<file path="src/rtl/memcpy_sched_pkg.sv">
// memcpy_sched_pkg
//   Shared definitions for the memcpy burst scheduler: the scheduler state
//   encoding, the page size that no burst may cross, and the AXI len width.
//   Optional feature macro used by the top level: MEMCPY_SCHED_PERF_EN.
package memcpy_sched_pkg;

    localparam int unsigned PAGE_BYTES = 4096;
    localparam int unsigned AXI_LEN_W  = 8;

    typedef enum logic [2:0] {
        ST_IDLE,
        ST_CALC,
        ST_ISSUE,
        ST_DRAIN,
        ST_DONE
    } sched_state_e;

endpackage

</file>
<file path="src/rtl/memcpy_chunk_calc.sv">
// memcpy_chunk_calc
//   Combinational burst sizing: chunk = min(rem, max burst bytes,
//   bytes left in the source page, bytes left in the target page).
//   Ports:
//     rem   - remaining job bytes (beat aligned, non-zero when used)
//     src   - page offset of the current source address
//     dst   - page offset of the current target address
//     chunk - bytes for this burst (1..PAGE_BYTES)
//     len   - AXI len for this burst (beats - 1)
module memcpy_chunk_calc
    import memcpy_sched_pkg::*;
#(
    parameter int unsigned BEAT_BYTES      = 64,
    parameter int unsigned MAX_BURST_BEATS = 64
) (
    input  logic [63:0]          rem,
    input  logic [11:0]          src,
    input  logic [11:0]          dst,
    output logic [12:0]          chunk,
    output logic [AXI_LEN_W-1:0] len
);

    localparam int unsigned BEAT_SHIFT = $clog2(BEAT_BYTES);
    localparam logic [12:0] MAX_CHUNK  = 13'(MAX_BURST_BEATS * BEAT_BYTES);

    logic [12:0] src_room;
    logic [12:0] dst_room;
    logic [12:0] cap;

    always_comb begin
        src_room = 13'(PAGE_BYTES) - {1'b0, src};
        dst_room = 13'(PAGE_BYTES) - {1'b0, dst};
        cap      = MAX_CHUNK;
        if (src_room < cap) cap = src_room;
        if (dst_room < cap) cap = dst_room;
        chunk = (rem < 64'(cap)) ? rem[12:0] : cap;
        len   = AXI_LEN_W'((chunk >> BEAT_SHIFT) - 13'd1);
    end

endmodule

</file>
<file path="src/rtl/memcpy_burst_scheduler.sv">
// memcpy_burst_scheduler
//   Splits one memcpy job into paired AXI read/write burst commands that
//   never cross a 4 KB page on either side, limits outstanding write bursts
//   and raises pattern_memcpy_done once every write response has returned.
//   Ports:
//     pattern_memcpy_enable         - level enable; rising edge in IDLE starts a job
//     pattern_source/target_address - job byte addresses
//     pattern_total_number          - job length in bytes
//     rd_cmd_* / wr_cmd_*           - burst command handshakes (valid/ready/addr/len)
//     wr_resp_done                  - one pulse per completed write burst
//     pattern_memcpy_done           - job complete (held until enable drops)
//     sched_busy / sched_error      - not idle / misaligned job parameters
//     perf_cycles                   - active-cycle count (only with MEMCPY_SCHED_PERF_EN)
module memcpy_burst_scheduler
    import memcpy_sched_pkg::*;
#(
    parameter int unsigned ADDR_WIDTH      = 64,
    parameter int unsigned BEAT_BYTES      = 64,
    parameter int unsigned MAX_BURST_BEATS = 64,
    parameter int unsigned MAX_OUTSTANDING = 8
) (
    input  logic                  clk,
    input  logic                  rst_n,
    input  logic                  pattern_memcpy_enable,
    input  logic [ADDR_WIDTH-1:0] pattern_source_address,
    input  logic [ADDR_WIDTH-1:0] pattern_target_address,
    input  logic [63:0]           pattern_total_number,
    output logic                  rd_cmd_valid,
    input  logic                  rd_cmd_ready,
    output logic [ADDR_WIDTH-1:0] rd_cmd_addr,
    output logic [AXI_LEN_W-1:0]  rd_cmd_len,
    output logic                  wr_cmd_valid,
    input  logic                  wr_cmd_ready,
    output logic [ADDR_WIDTH-1:0] wr_cmd_addr,
    output logic [AXI_LEN_W-1:0]  wr_cmd_len,
    input  logic                  wr_resp_done,
    output logic                  pattern_memcpy_done,
`ifdef MEMCPY_SCHED_PERF_EN
    output logic [31:0]           perf_cycles,
`endif
    output logic                  sched_busy,
    output logic                  sched_error
);

    localparam int unsigned CNT_W = $clog2(MAX_OUTSTANDING + 1);
    localparam logic [ADDR_WIDTH-1:0] ADDR_LOW = ADDR_WIDTH'(BEAT_BYTES - 1);
    localparam logic [63:0]           LEN_LOW  = 64'(BEAT_BYTES - 1);

    sched_state_e          state_q, state_d;
    logic                  enable_q;
    logic [ADDR_WIDTH-1:0] src_q, dst_q;
    logic [63:0]           rem_q;
    logic [12:0]           chunk_q;
    logic [AXI_LEN_W-1:0]  len_q;
    logic                  rd_hs_q, wr_hs_q, launched_q, abort_q, error_q;
    logic [CNT_W-1:0]      out_cnt_q, cnt_next;

    logic [12:0]           calc_chunk;
    logic [AXI_LEN_W-1:0]  calc_len;
    logic [63:0]           total_al;
    logic                  start, can_launch, issue_live;
    logic                  rd_fire, wr_fire, burst_end, resp_dec;

    memcpy_chunk_calc #(
        .BEAT_BYTES      (BEAT_BYTES),
        .MAX_BURST_BEATS (MAX_BURST_BEATS)
    ) u_chunk_calc (
        .rem   (rem_q),
        .src   (src_q[11:0]),
        .dst   (dst_q[11:0]),
        .chunk (calc_chunk),
        .len   (calc_len)
    );

    // Once a command pair is launched it stays valid regardless of the
    // outstanding count or enable, so valids never drop before handshake.
    always_comb begin
        total_al     = pattern_total_number & ~LEN_LOW;
        start        = pattern_memcpy_enable & ~enable_q;
        can_launch   = (out_cnt_q < CNT_W'(MAX_OUTSTANDING)) & pattern_memcpy_enable & ~abort_q;
        issue_live   = (state_q == ST_ISSUE) & (launched_q | can_launch);
        rd_cmd_valid = issue_live & ~rd_hs_q;
        wr_cmd_valid = issue_live & ~wr_hs_q;
        rd_fire      = rd_cmd_valid & rd_cmd_ready;
        wr_fire      = wr_cmd_valid & wr_cmd_ready;
        burst_end    = issue_live & (rd_hs_q | rd_fire) & (wr_hs_q | wr_fire);
        resp_dec     = wr_resp_done & (out_cnt_q != '0);
        cnt_next     = out_cnt_q;
        if (wr_fire && !resp_dec)      cnt_next = out_cnt_q + CNT_W'(1);
        else if (!wr_fire && resp_dec) cnt_next = out_cnt_q - CNT_W'(1);
    end

    always_comb begin
        state_d = state_q;
        unique case (state_q)
            ST_IDLE: begin
                if (start) state_d = (total_al == '0) ? ST_DONE : ST_CALC;
            end
            ST_CALC: begin
                state_d = pattern_memcpy_enable ? ST_ISSUE : ST_DRAIN;
            end
            ST_ISSUE: begin
                if (burst_end) begin
                    if (!pattern_memcpy_enable || abort_q || rem_q == 64'(chunk_q))
                        state_d = ST_DRAIN;
                    else
                        state_d = ST_CALC;
                end else if (!issue_live && !pattern_memcpy_enable) begin
                    state_d = ST_DRAIN;
                end
            end
            ST_DRAIN: begin
                if (cnt_next == '0) state_d = abort_q ? ST_IDLE : ST_DONE;
            end
            ST_DONE: begin
                if (!pattern_memcpy_enable) state_d = ST_IDLE;
            end
            default: state_d = ST_IDLE;
        endcase
    end

    always_ff @(posedge clk or negedge rst_n) begin
        if (!rst_n) state_q <= ST_IDLE;
        else        state_q <= state_d;
    end

    always_ff @(posedge clk or negedge rst_n) begin
        if (!rst_n) begin
            enable_q   <= 1'b0;
            src_q      <= '0;
            dst_q      <= '0;
            rem_q      <= '0;
            chunk_q    <= '0;
            len_q      <= '0;
            rd_hs_q    <= 1'b0;
            wr_hs_q    <= 1'b0;
            launched_q <= 1'b0;
            abort_q    <= 1'b0;
            error_q    <= 1'b0;
            out_cnt_q  <= '0;
        end else begin
            enable_q   <= pattern_memcpy_enable;
            out_cnt_q  <= cnt_next;
            launched_q <= issue_live & ~burst_end;
            rd_hs_q    <= (state_q == ST_ISSUE) & ~burst_end & (rd_hs_q | rd_fire);
            wr_hs_q    <= (state_q == ST_ISSUE) & ~burst_end & (wr_hs_q | wr_fire);
            if (state_q == ST_IDLE && start) begin
                src_q   <= pattern_source_address & ~ADDR_LOW;
                dst_q   <= pattern_target_address & ~ADDR_LOW;
                rem_q   <= total_al;
                error_q <= |(pattern_source_address & ADDR_LOW) |
                           |(pattern_target_address & ADDR_LOW) |
                           |(pattern_total_number & LEN_LOW);
                abort_q <= 1'b0;
            end
            if (state_q == ST_CALC) begin
                chunk_q <= calc_chunk;
                len_q   <= calc_len;
            end
            if ((state_q == ST_CALC || state_q == ST_ISSUE) && !pattern_memcpy_enable)
                abort_q <= 1'b1;
            if (burst_end) begin
                src_q <= src_q + ADDR_WIDTH'(chunk_q);
                dst_q <= dst_q + ADDR_WIDTH'(chunk_q);
                rem_q <= rem_q - 64'(chunk_q);
            end
        end
    end

`ifdef MEMCPY_SCHED_PERF_EN
    logic [31:0] perf_q;

    always_ff @(posedge clk or negedge rst_n) begin
        if (!rst_n) begin
            perf_q <= '0;
        end else if (state_q == ST_IDLE && start) begin
            perf_q <= '0;
        end else if ((state_q == ST_CALC || state_q == ST_ISSUE || state_q == ST_DRAIN)
                     && perf_q != '1) begin
            perf_q <= perf_q + 32'd1;
        end
    end

    assign perf_cycles = perf_q;
`endif

    assign rd_cmd_addr         = src_q;
    assign rd_cmd_len          = len_q;
    assign wr_cmd_addr         = dst_q;
    assign wr_cmd_len          = len_q;
    assign pattern_memcpy_done = (state_q == ST_DONE);
    assign sched_busy          = (state_q != ST_IDLE);
    assign sched_error         = error_q;

endmodule

</file>
<file path="config.mk">
export PLATFORM = ihp-sg13g2
export DESIGN_NAME = memcpy_burst_scheduler
export DESIGN_NICKNAME = d
export VERILOG_FILES = /design/src/rtl/memcpy_sched_pkg.sv /design/src/rtl/memcpy_chunk_calc.sv /design/src/rtl/memcpy_burst_scheduler.sv
export SDC_FILE = /design/constraint.sdc
export NUM_CORES = 1
export LEC_CHECK = 0
export BUFFER_PORTS_ARGS = -buffer_cell sg13g2_buf_4
export CORE_ASPECT_RATIO = 0.75
export CORE_MARGIN = 25
export CORE_UTILIZATION = 57
export CTS_CLUSTER_SIZE = 7
export DETAILED_ROUTE_END_ITERATION = 12
export MAX_ROUTING_LAYER = Metal4
export PLACE_DENSITY = 0.94
export REMOVE_ABC_BUFFERS = 1
export SYNTH_ARGS = -nofsm -noshare
export SYNTH_HDL_FRONTEND = slang
export SYNTH_SLANG_ARGS = --single-unit
</file>
<file path="constraint.sdc">
create_clock -name clk -period 3.78 [get_ports clk]
set_input_delay 0 -clock clk [delete_from_list [all_inputs] [get_ports clk]]
set_output_delay 0 -clock clk [all_outputs]
set_load 0.02 [all_outputs]
</file>
==> results.toml, run 1 <==
[detailed_routing]
topRoutingLayerUsed = "Metal4"
route.metal3.wl_um = 39300
wl_metal2_um = 43400
ant_nets = 0
vias = 19000
drc = 0
drtPass1Iterations = 5
drtIter0Drc = 1960
via_per_inst = 7.07
wl_metal4_um = 9060
wl_um = 91700
wl_per_cell_um = 34.1

[place]
port-buffer-count = 346
dp_hpwl_um = 66100
gp_congestion = 0.763
dp.cells = 2459

[power]
seqPwrFrac = 0.390
netSwitchingFraction = 0.361
power_frac_comb = 0.425
leakagePower_nw = 1110
switchingPower_w = 0.00505
clkPwrFrac = 0.185
intPower_w = 0.00893
ir_drop_uv = 8110
power_density_mw_per_mm2 = 363

[logic_synthesis]
yosysWarnings = 1
synthMuxAreaShare = 0.0206
syn_area_mm2 = 0.0291
synth_compound_area_frac = 0.192
synth.distinct_cells = 34
synth_comb_area_leader = "simple AND/OR/NAND/NOR gates"
yosys.area_share.simple = 0.270
syn_avg_cell_area_um2 = 13.5
yosys.area.top_type = "dfrbpq_1"
ys_ff_latch = 225
yosysTopAreaCellShare = 0.379
synth_xor_area_frac = 0.0384
synth_seq_area_share = 0.379
netlist_instances = 2165
synth_area_leaders = "dfrbpq_1 38%, o21ai_1 7.0%, nor2_1 5.3%"

[die]
core-area_mm2 = 0.0502
die_height_um = 246
die-area_mm2 = 0.0764
initial_core_util = 0.581
rows = 51
tap-cell-count = 0
dieWidth_um = 311
io_pins = 347

[grt]
track_usage = 0.208
grt_pass1_vias = 18200
overflow = 0
antenna_found_initial = 0
grt_max_degree = 9
grt_pass1_wl_um = 137000

[flow_run]
max_cap_violations = 0

[layout]
final_cells = 2693
drive_gt1_frac = 0.151
fin_nets = 2884
diodes = 0
post-route-util = 0.767
area_growth_pct = 32.1
n_fill_cell = 1933

[sta]
relSlewSlack = 0.704
skew_ns = 0.0151
rsz0062_at_grt = "no"
report.final.slew_viol_count = 0
drv_fanout = 0
fmax_mhz = 284
tightest_slew_ns = 0.741
period_share = 0.930
setup_violations = 0
hold_viol_final = 0
min_period_ns = 3.52
fin_tns_setup_ns = 0

[critical_path]
crit_family = "compound AO/OA/AOI/OAI gates"
start_kind = "flip-flop"
cp_common_cell = "a221oi_1"
path_class = "flip-flop to flip-flop"
endpoint_kind = "flip-flop"
crit_buf_inv = 4
crit_chain = "nor4_1 -> nand3_1 -> o21ai_1 -> a221oi_1 -> nor4_2 -> nand4_1 -> o21ai_1 -> buf_1 -> buf_1 -> buf_2 -> a221oi_1 -> a221oi_1 -> nor2_1 -> a221oi_1 -> o21ai_1 -> buf_1 -> mux2_2 -> a21o_1"
arrival_ns = 3.70
crit_slowest_cell = "nand3_1"
cp_max_fo = 8
worstPathRequired_ns = 3.96
cpPeakStageDelay_ns = 0.27

[clock_network]
path_clk_slew_ns = 0.03
cts_resized = 0
clock-root-buffer = "buf_8"
ctsHtreeMaxLevel = 3
clock_sinks = 225
cts_buffers = 42
cts_tree = "done"
clock_latency_ns = 0.31
clockBufferDepth = 3

[hold_path]
hp-class = "input port to flip-flop"

[status]
status = "finished, final reports clean"
## synthesized netlist by cell type (all sizes together)
library cell  number
nor3             104
nand2            182
xor2              20
mux2              33
a22oi             43
buf              256
nand3            116
or2               18
and4              13
nor4              42
a21oi            167
nor2             215
o21ai            226
and3              17
nand3b             7
and2              46
nand4             32
or4               12
a221oi            71
dfrbpq           225
inv              129
nor2b             33
or3               10
xnor2             57
a21o              42
nand2b            49
## through the flow
| step | power [W] | setup WS, ns | instance area (um^2) | hold slack [ns] |
|---|---|---|---|---|
| floorplan | 0.00871 | -1.41 | 26900 | 0.0322 |
| finish | 0.0140 | 0.264 | 38500 | 0.207 |
| CTS | 0.0137 | 0.317 | 38400 | 0.169 |
| global route | 0.0146 | 0.0745 | 38500 | 0.190 |
| global placement | 0.0107 | 0.505 | 33400 | 0.117 |
| detailed placement | 0.0110 | 0.341 | 33400 | 0.124 |
## layout make-up
cell class | count | area [um^2] | area share
Clock buffer | 50 | 2070 | 0.0539
Clock inverter | 1 | 5.44 | 0.000142
Inverter | 129 | 702 | 0.0183
Multi-Input combinational cell | 1555 | 15200 | 0.395
Sequential cell | 225 | 11000 | 0.287
Timing Repair Buffer | 733 | 9480 | 0.247
## layout by cell type, fill, tap and decap left out, types with 57 or more instances in the layout
master           n
a21oi_1        167
a221oi_1        71
buf_1          203
buf_4          347
dfrbpq_1       225
dlygate4sd3_1  181
inv_1          130
nand2_1        182
nand3_1        116
nor2_1         214
nor3_1         102
o21ai_1        226
xnor2_1         57
## power by group through the flow
stage | logic [W] | clock network (W) | registers, W
after floorplan | 0.00304 | 0 | 0.00567
after global placement | 0.00534 | 0 | 0.00534
after detailed placement | 0.00557 | 0 | 0.00540
after CTS | 0.00576 | 0.00256 | 0.00539
after global routing | 0.00637 | 0.00266 | 0.00554
final | 0.00594 | 0.00258 | 0.00545
## per-layer routing
metal	global-route usage	vias up
Metal1	-	8668
Metal2	0.371	9014
Metal3	0.228	1365
Metal4	0.0197	0
Metal5	-	-
## kinds of logic after synthesis
kind of cell / after synthesis
compound gates: 549
xor+xnor: 77
buf+inv: 385
flops: 225
mux: 33
simple gates: 896
## final timing paths
path / startpoint / endpoint / slack, ns / cells past startpoint
worst max register to register: rd_cmd_addr[4] / chunk_q[6] / 0.26 / 18
worst min register to register: rem_q[39] / rem_q[39] / 0.29 / 2
max in group asynchronous: rst_n / abort_q / 2.40 / 6
worst max-delay path: rd_cmd_addr[4] / chunk_q[6] / 0.26 / 18
worst min-delay path: pattern_memcpy_enable / enable_q / 0.21 / 2
min in group asynchronous: rst_n / wr_cmd_addr[14] / 0.31 / 2
## worst register-to-register path: stages (launching register included)
cell	delay [ns]
dfrbpq_1	0.25
nor4_1	0.26
nand3_1	0.27
o21ai_1	0.21
a221oi_1	0.15
nor4_2	0.23
nand4_1	0.20
o21ai_1	0.19
buf_1	0.22
buf_1	0.17
buf_2	0.14
a221oi_1	0.05
a221oi_1	0.17
nor2_1	0.08
a221oi_1	0.19
o21ai_1	0.12
buf_1	0.19
mux2_2	0.19
a21o_1	0.11
## what timing repair did
| item | in CTS | in global routing |
|---|---|---|
| endpoints found under the setup margin | 0 | 7 |
| hold buffers | 181 | 0 |
| hold endpoints to repair | 182 | 0 |
| setup buffers | 0 | 2 |
## sequential cells by signal, summed over array words and instances (netlist names), 3 cells and up
register / cells
chunk_q: 13
rem_q: 64
rd_cmd_addr: 64
rd_cmd_len: 7
wr_cmd_addr: 64
out_cnt_q: 4
state_q: 3
Power figures use the tool's default switching activity.
==> run 2, diff against run 1 <==
CORE_UTILIZATION = 58   (was 57)
CTS_BUF_LIST = sg13g2_buf_2   (was not set)
PLACE_DENSITY = 0.95   (was 0.94)
==> run 2 against run 1 <==
  * Hold slack worse by 0.14 ns
  * Combinational power about the same
  * First-iteration DRC count up 25%
  * Wire length up 1.1%
==> results.toml, run 2 (synthesis gave the netlist of run 1 again) <==
[sta]
report.final.slew_viol_count = 0
min_period_ns = 3.54
relSlewSlack = 0.696
tightest_slew_ns = 0.762
timing.final.ws_setup_ns = 0.242
hold_viol_final = 0
skew_ns = 0.0440
drv_fanout = 0
period_share = 0.936
fin_tns_setup_ns = 0
fmax_mhz = 283
setup_violations = 0

[layout]
area_growth_pct = 27.5
fin_area_mm2 = 0.0371
final_cells = 2733
diodes = 0
drive_gt1_frac = 0.155
layout_commonest_cell = "buf_4"
fin_nets = 2905
layout_common_cells = "348 x buf_4, 226 x o21ai_1, 225 x dfrbpq_1"

[die]
dieWidth_um = 309
core-area_mm2 = 0.0488
die-area_mm2 = 0.0754
initial_core_util = 0.597
rows = 50
tap-cell-count = 0
io_pins = 347
die_height_um = 244

[place]
dp.cells = 2453
placed_area_mm2 = 0.0334
dp_hpwl_um = 65700
port-buffer-count = 346
place_ws_ns = 0.336
gp_congestion = 0.793

[detailed_routing]
wl_per_cell_um = 33.9
drtIter0Drc = 2443
drc = 0
via_per_inst = 7.10
drtPass1Iterations = 5
ant_nets = 0
vias = 19400
wl_um = 92700

[critical_path]
cp_common_cell = "buf_1"
start_kind = "flip-flop"
cp_max_fo = 8
crit_slowest_cell = "or4_1"
r2r_setup_slack_ns = 0.24
arrival_ns = 3.91
cpPeakStageDelay_ns = 0.28
crit_chain = "buf_1 -> or4_1 -> nor4_1 -> buf_1 -> or4_1 -> a21oi_1 -> nor4_2 -> nand4_1 -> o21ai_1 -> buf_1 -> a22oi_1 -> xnor2_1 -> nor4_2 -> a21oi_1 -> o21ai_1 -> buf_1 -> mux2_1 -> mux2_1"
worstPathRequired_ns = 4.15
endpoint_kind = "flip-flop"
path_class = "flip-flop to flip-flop"

[clock_network]
cts_tree = "done"
clockBufferDepth = 3
cts_buffers = 62
clock_latency_ns = 0.49
cts_resized = 0
path_clk_slew_ns = 0.06
clock_sinks = 225
ctsHtreeMaxLevel = 3
clock-root-buffer = "buf_2"

[grt]
overflow = 0
grt_pass1_vias = 18600
use_metal3 = 0.240
metal2_usage = 0.383
grt_use_metal4 = 0.0213
grt_pass1_wl_um = 138000
busiest_layer = "Metal2"
grt_max_degree = 9
track_usage = 0.217
antenna_found_initial = 0

[power]
leakagePower_nw = 1050
power_density_mw_per_mm2 = 335
ir_drop_uv = 9210
power_w = 0.0124

[status]
status = "finished, final reports clean"

[flow_run]
max_cap_violations = 0

[hold_path]
hp-class = "input port to flip-flop"
-- run 2: path summary, 6_finish.rpt --
| path | cells after the start | start | to |
|---|---|---|---|
| max | 18 | rd_cmd_addr[5] | chunk_q[0] |
| min | 4 | pattern_source_address[7] | rd_cmd_addr[7] |
| max reg2reg | 18 | rd_cmd_addr[5] | chunk_q[0] |
| min reg2reg | 2 | rem_q[51] | rem_q[51] |
| max in group asynchronous | 7 | rst_n | rem_q[32] |
| min in group asynchronous | 2 | rst_n | rd_cmd_addr[49] |
-- run 2: metal layers --
metal / share of wire / wire [um]
Metal4: 0.11 / 10500
Metal5: 0 / 0
Metal2: 0.46 / 42200
Metal3: 0.43 / 40000
-- run 2: final cells by class --
cell class / instances / area (um^2)
Clock buffer: 65 / 590
Clock inverter: 25 / 138
Fill cell: 1967 / 11700
Inverter: 129 / 702
Multi-Input combinational cell: 1555 / 15200
Sequential cell: 225 / 11000
Timing Repair Buffer: 734 / 9510
-- run 2: critical path: cells and delay by family, from the launching register on --
kind            cells  cell delay, ns
flops               1            0.21
buf+inv             4            0.72
compound gates      5            0.83
simple gates        6            1.17
mux                 2            0.33
xor+xnor            1            0.18
-- run 2: power by group --
part | internal, W | switching, W
combinational | 0.00254 | 0.00342
clock | 0.000356 | 0.000668
sequential | 0.00462 | 0.000831
total | 0.00752 | 0.00492
-- run 2: through the flow --
stage,hold slack (ns),utilization
2_1_floorplan,0.0322,-
3_3_place_gp,0.114,0.684
3_5_place_dp,0.115,0.684
4_1_cts,0.0515,0.759
5_1_grt,0.00169,0.761
6_report,0.0709,0.761
-- run 2: timing repair --
action                                  in CTS  in global routing
setup buffers                                0                  8
hold endpoints to repair                   202                  0
hold buffers                               182                  0
endpoints found under the setup margin       0                 20
==> run 3, diff against run 2 <==
clock period = 3.8 ns   (was 3.78 ns; I/O delays follow)
==> run 3 against run 2 <==
  * Clock power is essentially flat
  * Cell area rose by 0.24%
  * Maximum frequency is essentially flat
  * Hold slack worse by 0.0026 ns
  * Via count shrank 0.65%
  * Die area unchanged
  * Worst setup slack improved by 0.017 ns
  * Count of clock-buffer cells in the layout unchanged
  * Sequential cell count unchanged
  * First-iteration DRC count fell by 7.1%
  * Non-clock buffer count up 5
  * Highest routed layer unchanged
==> results.toml, run 3 (synthesis gave the netlist of run 1 again) <==
[layout]
n_fill_cell = 1955
post-route-util = 0.763
layout_commonest_cell = "buf_4"
multi_input_area_mm2 = 0.0152
fin_area_mm2 = 0.0372
area_growth_pct = 27.8
layout_common_cells = "349 x buf_4, 226 x o21ai_1, 225 x dfrbpq_1"
fin_nets = 2910
regArea_mm2 = 0.0110
drive_gt1_frac = 0.157

[critical_path]
rr_endpoint = "chunk_q[6]"
r2r_start = "rd_cmd_addr[5]"
ff2ff_path_depth = 18
worstPathRequired_ns = 4.17
arrival_ns = 3.91
start_kind = "flip-flop"
endpoint_kind = "flip-flop"
r2r_setup_slack_ns = 0.26
path_class = "flip-flop to flip-flop"
cp_max_fo = 8

[grt]
track_usage = 0.212
antenna_found_initial = 1
overflow = 0
grt_pass1_wl_um = 136000
grt_pass1_vias = 18400
grt_max_degree = 9

[place]
dp_hpwl_um = 65600
gp_congestion = 0.789
placed_area_mm2 = 0.0334
port-buffer-count = 346

[clock_network]
clock-root-buffer = "buf_2"
clock_sinks = 225
path_clk_slew_ns = 0.07
cts_buffers = 62
clockBufferDepth = 3
ctsHtreeMaxLevel = 3
cts_tree = "done"
clock_latency_ns = 0.50

[die]
rows = 50
core-area_mm2 = 0.0488
initial_core_util = 0.597
die-area_mm2 = 0.0754
io_pins = 347
tap-cell-count = 0
dieWidth_um = 309
die_height_um = 244

[detailed_routing]
drtPass1Iterations = 5
drc = 0
wl_um = 91000
via_per_inst = 7.03
wl_metal2_um = 41900
vias = 19300
drtIter0Drc = 2270
wl_per_cell_um = 33.1
ant_nets = 0
route.metal3.wl_um = 39900
wl_metal4_um = 9180

[sta]
rsz0062_at_grt = "no"
setup_violations = 0
tightest_slew_ns = 0.697
hold_viol_final = 0
drv_fanout = 0
period_share = 0.932
min_period_ns = 3.54
skew_ns = 0.0580
report.final.slew_viol_count = 0
relSlewSlack = 0.722
fmax_mhz = 282

[flow_run]
max_cap_violations = 0

[power]
leakagePower_nw = 1050
power_w = 0.0123
power_density_mw_per_mm2 = 330
ir_drop_uv = 9980

[hold_path]
min_path_cells = 4
min-delay-start = "pattern_target_address[46]"
hp-class = "input port to flip-flop"
hold_path_end = "wr_cmd_addr[46]"

[status]
status = "finished, final reports clean"
[run 3: changes by cell type in the layout (fill, tap and decap cells not counted)]
cell / previous run / this run
inv_4: 0 / 1
inv_1: 153 / 156
inv_2: 1 / 2
buf_2: 67 / 71
buf_4: 348 / 349
antennanp: 0 / 1
[run 3: final cells by class]
type                    instances  share of cell area
multi-input cells            1555               0.408
flip-flops and latches        225               0.296
repair buffers                739               0.257
inverters                     129              0.0189
clock buffers                  65              0.0158
clock inverters                30             0.00463
diodes                          1            0.000146
[run 3: worst max path at each step]
stage	from	to	slack, ns	cells after the start
3_3_place_gp	wr_cmd_addr[6]	chunk_q[0]	0.52	17
5_1_grt	rd_cmd_addr[2]	rd_cmd_len[0]	0.006	18
4_1_cts	rd_cmd_addr[5]	chunk_q[6]	0.29	18
2_1_floorplan	state_q[1]	rd_cmd_addr[7]	-1.39	7
6_report	rd_cmd_addr[5]	chunk_q[6]	0.26	18
3_5_place_dp	rd_cmd_addr[5]	chunk_q[11]	0.34	18
[run 3: report_power, final]
part / switching [W] / internal [W]
registers: 0.000804 / 0.00459
clock network: 0.000651 / 0.000360
logic: 0.00336 / 0.00252
total: 0.00482 / 0.00747
[run 3: timing repair]
item,in CTS,in global routing
setup buffers,0,6
hold endpoints to repair,195,1
gates resized for setup,0,0
hold buffers,181,1
setup endpoints to repair,0,18
[run 3: metal layers]
metal,vias to the layer above,GRT usage,part of all wire
Metal1,8728,-,-
Metal2,9045,0.374,0.46
Metal3,1511,0.240,0.44
Metal4,0,0.0159,0.10
Metal5,-,-,0
[run 3: critical path: stages, from the launching register on]
cell,delay [ns]
dfrbpq_1,0.21
buf_1,0.13
nor4_1,0.26
nand3_1,0.14
buf_4,0.11
a22oi_1,0.14
a21oi_1,0.16
nor4_2,0.27
nand4_1,0.21
o21ai_1,0.27
buf_2,0.21
buf_1,0.18
a21oi_1,0.14
nor2_1,0.09
a221oi_1,0.11
o21ai_1,0.24
buf_1,0.24
mux2_2,0.23
a21o_1,0.10
[run 3: through the flow]
| stage | hold WS [ns] | cells | setup slack [ns] | TNS, ns |
|---|---|---|---|---|
| after global routing | 0.0154 | 2744 | 0.00561 | 0 |
| final | 0.0683 | 2744 | 0.259 | 0 |
| after global placement | 0.115 | 2460 | 0.520 | 0 |
| after detailed placement | 0.116 | 2460 | 0.339 | 0 |
| after CTS | 0.00587 | 2736 | 0.289 | 0 |
| after floorplan | 0.0322 | 1909 | -1.39 | -72.80 |
